--- config.mk ---
export PLATFORM = ihp-sg13g2
export DESIGN_NAME = ram_bus_bridge
export DESIGN_NICKNAME = d
export VERILOG_FILES = /design/src/rtl/hc800_ram_pkg.sv /design/src/rtl/ram_word_buffer.sv /design/src/rtl/ram_bus_bridge.sv
export SDC_FILE = /design/constraint.sdc
export NUM_CORES = 1
export LEC_CHECK = 0
export BUFFER_PORTS_ARGS = -buffer_cell sg13g2_buf_2
export CAP_MARGIN = 20
export CORE_UTILIZATION = 55
export DETAILED_ROUTE_END_ITERATION = 6
export MAX_ROUTING_LAYER = Metal4
export PLACE_DENSITY = 0.87
export SYNTH_ARGS = -nofsm -noshare
export SYNTH_HDL_FRONTEND = slang
export SYNTH_SLANG_ARGS = --single-unit
--- constraint.sdc ---
create_clock -name bus_clk -period 2.3 [get_ports bus_clk]
set_clock_uncertainty 0.05 [all_clocks]
set_input_delay 0.345 -clock bus_clk [delete_from_list [all_inputs] [get_ports bus_clk]]
set_output_delay 0.345 -clock bus_clk [all_outputs]
set_load 0.005 [all_outputs]
--- src/rtl/hc800_ram_pkg.sv ---
// Shared types and constants for the HC800 RAM bus to SDRAM word bridge.
package hc800_ram_pkg;

    localparam int BYTE_ADDR_W = 21;
    localparam int WORD_ADDR_W = 20;
    localparam int WORD_W      = 16;

    typedef enum logic [1:0] {
        ST_IDLE  = 2'd0,
        ST_READ  = 2'd1,
        ST_WRITE = 2'd2,
        ST_DONE  = 2'd3
    } bridge_state_t;

    localparam logic LANE_LO = 1'b0;
    localparam logic LANE_HI = 1'b1;

    localparam logic [1:0] DS_NONE = 2'b00;
    localparam logic [1:0] DS_LO   = 2'b01;
    localparam logic [1:0] DS_HI   = 2'b10;
    localparam logic [1:0] DS_BOTH = 2'b11;

    function automatic logic [7:0] lane_byte(input logic [WORD_W-1:0] word, input logic lane);
        return (lane == LANE_HI) ? word[15:8] : word[7:0];
    endfunction

    function automatic logic [1:0] lane_ds(input logic lane);
        return (lane == LANE_HI) ? DS_HI : DS_LO;
    endfunction

endpackage

--- src/rtl/ram_word_buffer.sv ---
// One-word read buffer: full-word fill from SDRAM reads, single-lane
// write-through from bus writes, synchronous clear.
module ram_word_buffer
    import hc800_ram_pkg::*;
(
    input  logic                   clk,
    input  logic                   clr,
    input  logic [WORD_ADDR_W-1:0] lookup_tag,
    output logic                   hit,
    output logic [WORD_W-1:0]      data,
    input  logic                   fill_en,
    input  logic [WORD_ADDR_W-1:0] fill_tag,
    input  logic [WORD_W-1:0]      fill_data,
    input  logic                   lane_wr_en,
    input  logic                   lane_sel,
    input  logic [7:0]             lane_data
);

    logic                   valid_q, valid_d;
    logic [WORD_ADDR_W-1:0] tag_q, tag_d;
    logic [WORD_W-1:0]      data_q, data_d;

    always_comb begin
        valid_d = valid_q;
        tag_d   = tag_q;
        data_d  = data_q;
        if (fill_en) begin
            valid_d = 1'b1;
            tag_d   = fill_tag;
            data_d  = fill_data;
        end else if (lane_wr_en) begin
            if (lane_sel == LANE_HI) begin
                data_d[15:8] = lane_data;
            end else begin
                data_d[7:0] = lane_data;
            end
        end
    end

    always_ff @(posedge clk) begin
        if (clr) begin
            valid_q <= 1'b0;
            tag_q   <= '0;
            data_q  <= '0;
        end else begin
            valid_q <= valid_d;
            tag_q   <= tag_d;
            data_q  <= data_d;
        end
    end

    assign hit  = valid_q && (tag_q == lookup_tag);
    assign data = data_q;

endmodule

--- src/rtl/ram_bus_bridge.sv ---
// HC800 8-bit bus to 16-bit SDRAM word bridge with fixed-latency reads and
// a one-word write-through read buffer.
//
// state    | meaning
// ST_IDLE  | waiting for bus_enable; buffer hits complete from here
// ST_READ  | sd_oe held for READ_LATENCY cycles, capture on the last
// ST_WRITE | sd_we/sd_oe held for WRITE_CYCLES cycles
// ST_DONE  | bus_ready high for one cycle
module ram_bus_bridge
    import hc800_ram_pkg::*;
#(
    parameter int READ_LATENCY = 2,
    parameter int WRITE_CYCLES = 2
) (
    input  logic                   bus_clk,
    input  logic                   bus_reset,
    input  logic                   bus_enable,
    input  logic                   bus_write,
    input  logic [BYTE_ADDR_W-1:0] bus_address,
    input  logic [7:0]             bus_data_from_master,
    output logic [7:0]             bus_data_to_master,
    output logic                   bus_ready,
    output logic [WORD_ADDR_W-1:0] sd_addr,
    output logic [WORD_W-1:0]      sd_din,
    input  logic [WORD_W-1:0]      sd_dout,
    output logic                   sd_we,
    output logic                   sd_oe,
    output logic [1:0]             sd_ds
);

    localparam logic [7:0] RD_LAST = 8'(READ_LATENCY - 1);
    localparam logic [7:0] WR_LAST = 8'(WRITE_CYCLES - 1);

    bridge_state_t          state_q, state_d;
    logic [7:0]             cnt_q, cnt_d;
    logic                   lane_q, lane_d;
    logic                   ready_q, ready_d;
    logic [7:0]             rdata_q, rdata_d;
    logic                   sd_we_q, sd_we_d;
    logic                   sd_oe_q, sd_oe_d;
    logic [1:0]             sd_ds_q, sd_ds_d;
    logic [WORD_ADDR_W-1:0] sd_addr_q, sd_addr_d;
    logic [WORD_W-1:0]      sd_din_q, sd_din_d;

    logic [WORD_ADDR_W-1:0] lookup_tag;
    logic                   buf_hit;
    logic [WORD_W-1:0]      buf_data;
    logic                   fill_en;
    logic                   lane_wr_en;

    // IDLE looks up the incoming request; during an access the latched word is used.
    assign lookup_tag = (state_q == ST_IDLE) ? bus_address[BYTE_ADDR_W-1:1] : sd_addr_q;

    ram_word_buffer u_buf (
        .clk        (bus_clk),
        .clr        (bus_reset),
        .lookup_tag (lookup_tag),
        .hit        (buf_hit),
        .data       (buf_data),
        .fill_en    (fill_en),
        .fill_tag   (sd_addr_q),
        .fill_data  (sd_dout),
        .lane_wr_en (lane_wr_en),
        .lane_sel   (lane_q),
        .lane_data  (sd_din_q[7:0])
    );

    always_comb begin
        state_d    = state_q;
        cnt_d      = cnt_q;
        lane_d     = lane_q;
        ready_d    = 1'b0;
        rdata_d    = rdata_q;
        sd_we_d    = sd_we_q;
        sd_oe_d    = sd_oe_q;
        sd_ds_d    = sd_ds_q;
        sd_addr_d  = sd_addr_q;
        sd_din_d   = sd_din_q;
        fill_en    = 1'b0;
        lane_wr_en = 1'b0;

        case (state_q)
            ST_IDLE: begin
                if (bus_enable) begin
                    if (bus_write) begin
                        sd_addr_d = bus_address[BYTE_ADDR_W-1:1];
                        sd_din_d  = {2{bus_data_from_master}};
                        sd_ds_d   = lane_ds(bus_address[0]);
                        sd_we_d   = 1'b1;
                        sd_oe_d   = 1'b1;
                        lane_d    = bus_address[0];
                        cnt_d     = WR_LAST;
                        state_d   = ST_WRITE;
                    end else if (buf_hit) begin
                        rdata_d = lane_byte(buf_data, bus_address[0]);
                        ready_d = 1'b1;
                        state_d = ST_DONE;
                    end else begin
                        sd_addr_d = bus_address[BYTE_ADDR_W-1:1];
                        sd_ds_d   = DS_BOTH;
                        sd_oe_d   = 1'b1;
                        lane_d    = bus_address[0];
                        cnt_d     = RD_LAST;
                        state_d   = ST_READ;
                    end
                end
            end
            ST_READ: begin
                if (cnt_q == 8'd0) begin
                    fill_en = 1'b1;
                    rdata_d = lane_byte(sd_dout, lane_q);
                    sd_oe_d = 1'b0;
                    sd_ds_d = DS_NONE;
                    ready_d = 1'b1;
                    state_d = ST_DONE;
                end else begin
                    cnt_d = cnt_q - 8'd1;
                end
            end
            ST_WRITE: begin
                if (cnt_q == 8'd0) begin
                    lane_wr_en = buf_hit;
                    sd_we_d    = 1'b0;
                    sd_oe_d    = 1'b0;
                    sd_ds_d    = DS_NONE;
                    ready_d    = 1'b1;
                    state_d    = ST_DONE;
                end else begin
                    cnt_d = cnt_q - 8'd1;
                end
            end
            ST_DONE: begin
                state_d = ST_IDLE;
            end
            default: begin
                state_d = ST_IDLE;
            end
        endcase
    end

    always_ff @(posedge bus_clk) begin
        if (bus_reset) begin
            state_q   <= ST_IDLE;
            cnt_q     <= '0;
            lane_q    <= LANE_LO;
            ready_q   <= 1'b0;
            rdata_q   <= '0;
            sd_we_q   <= 1'b0;
            sd_oe_q   <= 1'b0;
            sd_ds_q   <= DS_NONE;
            sd_addr_q <= '0;
            sd_din_q  <= '0;
        end else begin
            state_q   <= state_d;
            cnt_q     <= cnt_d;
            lane_q    <= lane_d;
            ready_q   <= ready_d;
            rdata_q   <= rdata_d;
            sd_we_q   <= sd_we_d;
            sd_oe_q   <= sd_oe_d;
            sd_ds_q   <= sd_ds_d;
            sd_addr_q <= sd_addr_d;
            sd_din_q  <= sd_din_d;
        end
    end

    assign bus_ready          = ready_q;
    assign bus_data_to_master = rdata_q;
    assign sd_we              = sd_we_q;
    assign sd_oe              = sd_oe_q;
    assign sd_ds              = sd_ds_q;
    assign sd_addr            = sd_addr_q;
    assign sd_din             = sd_din_q;

endmodule
Word level (Yosys, flattened, before mapping)
Cells that the tools add are included.

word-level totals
  bits in registers = 97
  latch bits = 0
  RAM bits = 0
  ROM bits = 0
  input bits = 49
  word-level logic and storage cells = 96
  memories = 0

operators by class
  $add $sub $neg = 1
  multiply operators = 0
  divide/modulo/power cells = 0
  $lt $le $gt $ge = 0
  equal/unequal tests = 15
  shift operators = 0
  muxes and demuxes = 48
  bitwise operators = 0
  reductions and logical operators = 18

operator list
  cell                   count
  $mux W8                12
  $mux W20               3
  $mux W16               2
  $pmux W8 S2            2
  $eq A20 B20 Y1         1
  $mux W2                9
  $ne A2 B2 Y1 const B   8
  $mux W1                15
  $reduce_and A4 Y1      3
  $reduce_bool A2 Y1     5
  $logic_not A8 Y1       1
  $sub A8 B1 Y8 const B  1
  $pmux W1 S2            3
  $pmux W2 S3            1
  $reduce_and A2 Y1      3
  $reduce_and A3 Y1      2
  $reduce_and A5 Y1      1
  $eq A2 B2 Y1 const B   2
  $ne A2 B1 Y1 const B   2
  $pmux W2 S2            1
  $ne A3 B3 Y1 const B   1
  $eq A2 B1 Y1 const B   1
  $logic_not A2 Y1       1
  $reduce_or A2 Y1       1
  $logic_and A1 B1 Y1    1

Longest topological paths before layout
  depth in word-level cells = 8
  gate-level depth with buffers = 13
  gate-level depth less buffers = 8

Hierarchy
From an unflattened synthesis, not the netlist that was laid out.

second synthesis, totals
  cells, all modules = 541
  area, all modules = 8,928.6 um^2

modules (own cells, without submodules)
  module           times used  cells an instance  area an instance (um^2)  sequential area each (um^2)
  ram_bus_bridge   1           335                5,396.0                  2,547.4
  ram_word_buffer  1           206                3,532.6                  1,812.6

Worst setup path after synthesis
OpenSTA, ideal clock, no wires.

  kind = register to register
  from = reg state_q[0]
  to = reg sd_addr_q[11], in the netlist sd_addr[11]
  data arrival time = 1.696 ns
  data required time = 2.133 ns
  slack = 0.437 ns
  stages on the path, launching flop included = 14
  clock period less this slack = 1.863 ns
  path through = dfrbpq_1 > buf_8 > or2_1 > buf_4 > buf_4 > nor4_1 > nor3_1 > nor4_2 > nand4_1 > o21ai_1 > buf_8 > buf_16 > mux2_1 > and2_1

on the way
  longest elaborated chain between the ends = 6

RTL lines
  element                          RTL line                                    text
  start: declaration               ram_bus_bridge.sv:34                        bridge_state_t state_q, state_d;
  start signal: assignment         ram_bus_bridge.sv:154                       state_q <= state_d;
  $logic_not A2 Y1 (*)             ram_bus_bridge.sv:52, ram_bus_bridge.sv:82
  $mux W20                         ram_bus_bridge.sv:52                        assign lookup_tag = (state_q == ST_IDLE) ? bus_address[BYTE_ADDR_W-1:1] : sd_addr_q;
  $eq A20 B20 Y1                   ram_word_buffer.sv:52                       assign hit = valid_q && (tag_q == lookup_tag);
  $logic_and A1 B1 Y1              ram_word_buffer.sv:52
  $ne A2 B2 Y1 (no line)           --
  $reduce_and A3 Y1 (no line) (*)  --
  end signal: assignment           ram_bus_bridge.sv:162                       sd_addr_q <= sd_addr_d;
  end: declaration                 ram_bus_bridge.sv:42                        logic [WORD_ADDR_W-1:0] sd_addr_q, sd_addr_d;

Mark *: on every way between the ends. The rest lies on a longest branch, timed or not.
A chain may end at the register's enable or synchronous reset.

Final worst setup path
  from = reg state_q[1]
  to = reg sd_addr_q[13], in the netlist sd_addr[13]

Same word-level chain as after synthesis.

==> impl_results.md <==
- Final ANT Viol Nets: 0
- Hold slack final: 0.128 ns
- Grt total ovfl: 0
- TritonCTS clock tree: built
- Failing checks: fanout limit
- Worst-path clk slew: 0.04 ns
- Clk buf depth: 2
- Post-DP HPWL: 16,600 um
- Root Buffer: buf_4
- Final wirelength: 21,200 um
- Avg WL per Cell: 24.9 um
- Syn Inst Count: 628
- Max-fanout violation count: 1
- CP arrival: 2.32 ns
- Worst endpoint required time: 2.48 ns
- Critical R2R Launch: state_q[1]
- Die W: 168 um
- Top Ports: 98
- DIE HEIGHT: 168 um
- Flops & latches, synth: 89
- Vias in the first global route: 5,126
- Setup crit start kind: register
- Final Hold Viols: 0
- Die area: 28,100 um^2
- Final setup viols: 0
- Synth Flop Type: dfrbpq_1
- Antenna Cells: 0
- DRT iter0 DRCs: 479
- Synth top area cells: dfrbpq_1 (45%), a21oi_1 (7.0%), nand2_1 (6.6%), mux2_1 (4.7%), a21o_1 (4.5%)
- Register area share after synthesis: 45.0%
- Fin crit period: 2.15 ns
- Vias per inst: 6.12
- Hold Path Depth: 3
- WL Metal4: 1020 um
- Ratio of cells with drive above 1 in the final layout: 15.1%
- N_taps: 0
- Reg2reg end: sd_addr[13]
- Comb pwr share: 31.2%
- Hold_buf cts: 0
- Switch share: 29.7%
- Post-layout util: 68.2%
- Pre-antenna DRT Iters: 4
- Library cells used by synthesis: 35
- Gr usage total: 14.1%
- Min-delay worst type: primary input to register
- Finished Layout Cells: 850
- Clock latency on the worst-skew pair: 0.34 ns
- Hold EP: sd_din[8]
- Share of the synthesized area in the top cell type: 45.0%
- H-tree levels: 4
- Worst Setup End Kind: register
- Worst-Margin Slew: 0.376 ns
- Final instance area: 11,600 um^2
- Initial antenna violation count: 0
- Seq pwr share: 50.7%
- Clock power frac: 18.1%
- Gpl congestion: 0.697
- Crit path max fanout: 8
- First-pass GRT wire length: 33,400 um
- Worst VDD drop: 7.10 mV
- Worst hold start: bus_data_from_master[0]
- Synth Area per Inst: 15.4 um^2
- Routed length on Metal2: 11,100 um
- Max_cap viols: 0
- Outcome: finished, violations left
- Pin count of the biggest net entering global routing: 17
- DRC violations left: 0
- R2R depth: 11
- Area grow syn2layout: 19.9%
- DP Cell Count: 818
- Int Pwr: 0.00366 W
- Fmax: 466 MHz
- P_sw: 0.00155 W
- Slack of the worst reg-to-reg path: 0.15 ns
- Metal3 WL: 9050 um
- RSZ-0062 raised after global routing: false
- Rows: 34
- Area of placed instances: 11,100 um^2
- Port bufs: 97
- Synth warn: 1
- Routed via count: 5,199
- Max Slew Vio Count: 0
- TNS Setup: 0 ns
- # clock sinks: 89
- Mapped Area: 9690 um^2
- CP Class: register to register
- Leak pwr: 395 nW
- CTS Buf Count: 17
- Area leader, netlist: dfrbpq_1
- Core footprint: 17,000 um^2
- Tcrit/Tclk final: 93.3%
- Initial Utilization: 56.9%
- Pwr Density: 449 nW/um^2
- Rel. slew slack: 85.0%
- Final #Nets: 894
## area by class of cell
type	instances	area [um^2]
Tie cell	89	646
Clock buffer	17	392
Timing Repair Buffer	159	1360
Fill cell	854	5410
Clock inverter	7	38.1
Multi-Input combinational cell	467	4710
Inverter	22	120
Sequential cell	89	4360
## power groups by stage
stage / clock (W) / combinational [W] / sequential, W
2_1_floorplan: 0 / 0.00119 / 0.00261
3_3_place_gp: 0 / 0.00149 / 0.00265
3_5_place_dp: 0 / 0.00155 / 0.00266
4_1_cts: 0.000945 / 0.00156 / 0.00264
5_1_grt: 0.00101 / 0.00176 / 0.00267
6_report: 0.000941 / 0.00163 / 0.00264
## registers in the layout, indices dropped and copies added (netlist names)
signal	count
sd_we	1
cnt_q	8
sd_ds	2
sd_din	8
state_q	2
bus_data_to_master	8
sd_addr	20
u_buf.data	16
lane_q	1
sd_oe	1
u_buf.valid_q	1
bus_ready	1
u_buf.tag_q	20
## what timing repair did
item,in CTS,in global routing
setup buffers,0,8
gates resized for setup,0,2
setup endpoints to repair,0,13
## critical path, cell delays in order, from the launching register on
cell and delay (ns):
dfrbpq_1 0.22, or2_1 0.20, buf_1 0.20, a21o_1 0.11
nand4_1 0.16, nor3_2 0.14, nand4_1 0.17, o21ai_1 0.23
buf_4 0.18, buf_1 0.13, mux2_1 0.19, and2_1 0.08
## kinds of logic after synthesis
logic type / synth area share [%]
simple gates: 23.2
other cells: 0.0749
buf+inv: 6.36
flops: 45.0
mux: 4.89
xor+xnor: 1.80
compound gates: 18.7
## how the worst max path moves through the flow
| stage | startpoint | to |
|---|---|---|
| floorplan | state_q[0] | sd_addr[11] |
| global placement | state_q[1] | sd_addr[13] |
| detailed placement | state_q[1] | sd_addr[13] |
| CTS | state_q[1] | sd_ds[1] |
| global route | state_q[1] | sd_addr[14] |
| finish | state_q[1] | sd_addr[13] |
## synth_stat cells (4+ instances only)
| cell | count |
|---|---|
| dfrbpq_1 | 89 |
| nand2_1 | 88 |
| a21oi_1 | 75 |
| buf_1 | 40 |
| o21ai_1 | 39 |
| a21o_1 | 34 |
| nor2b_1 | 28 |
| nand3_1 | 27 |
| mux2_1 | 25 |
| nand2b_1 | 25 |
| inv_1 | 22 |
| and2_1 | 20 |
| nor2_1 | 19 |
| a221oi_1 | 18 |
| nand4_1 | 10 |
| nor4_1 | 10 |
| nor3_1 | 9 |
| xor2_1 | 9 |
| or2_1 | 8 |
| a22oi_1 | 5 |
| buf_8 | 5 |
| nor4_2 | 4 |
## per-stage QoR
step           power (W)  setup slack [ns]
4_1_cts          0.00515             0.137
6_report         0.00521             0.154
2_1_floorplan    0.00380             0.437
5_1_grt          0.00544           0.00838
3_5_place_dp     0.00421             0.157
3_3_place_gp     0.00414             0.283
## routing by layer
layer	global-route usage, %	vias up	part of all wire (%)
Metal2	26.5	2399	52
Metal3	15.1	207	43
Metal4	0.436	0	4.8
Metal5	-	-	0
Metal1	-	2593	-
## layout by cell type, fill, tap and decap left out, drive strengths merged
cell / synthesis / final
or2: 8 / 8
xor2: 9 / 9
and4: 1 / 1
a21oi: 77 / 77
or4: 1 / 1
buf: 49 / 176
nand4: 10 / 10
a21o: 34 / 34
a22oi: 5 / 5
o21ai: 39 / 39
or3: 2 / 2
nand2: 88 / 88
xnor2: 3 / 3
and2: 20 / 20
mux2: 26 / 26
nand3b: 1 / 1
a221oi: 18 / 18
nor3: 10 / 10
inv: 22 / 29
dfrbpq: 89 / 89
and3: 1 / 1
nor2: 20 / 20
nand2b: 25 / 25
tiehi: 1 / 89
nor2b: 28 / 28
nand3: 27 / 27
nor4: 14 / 14
Power figures use the tool's default switching activity.
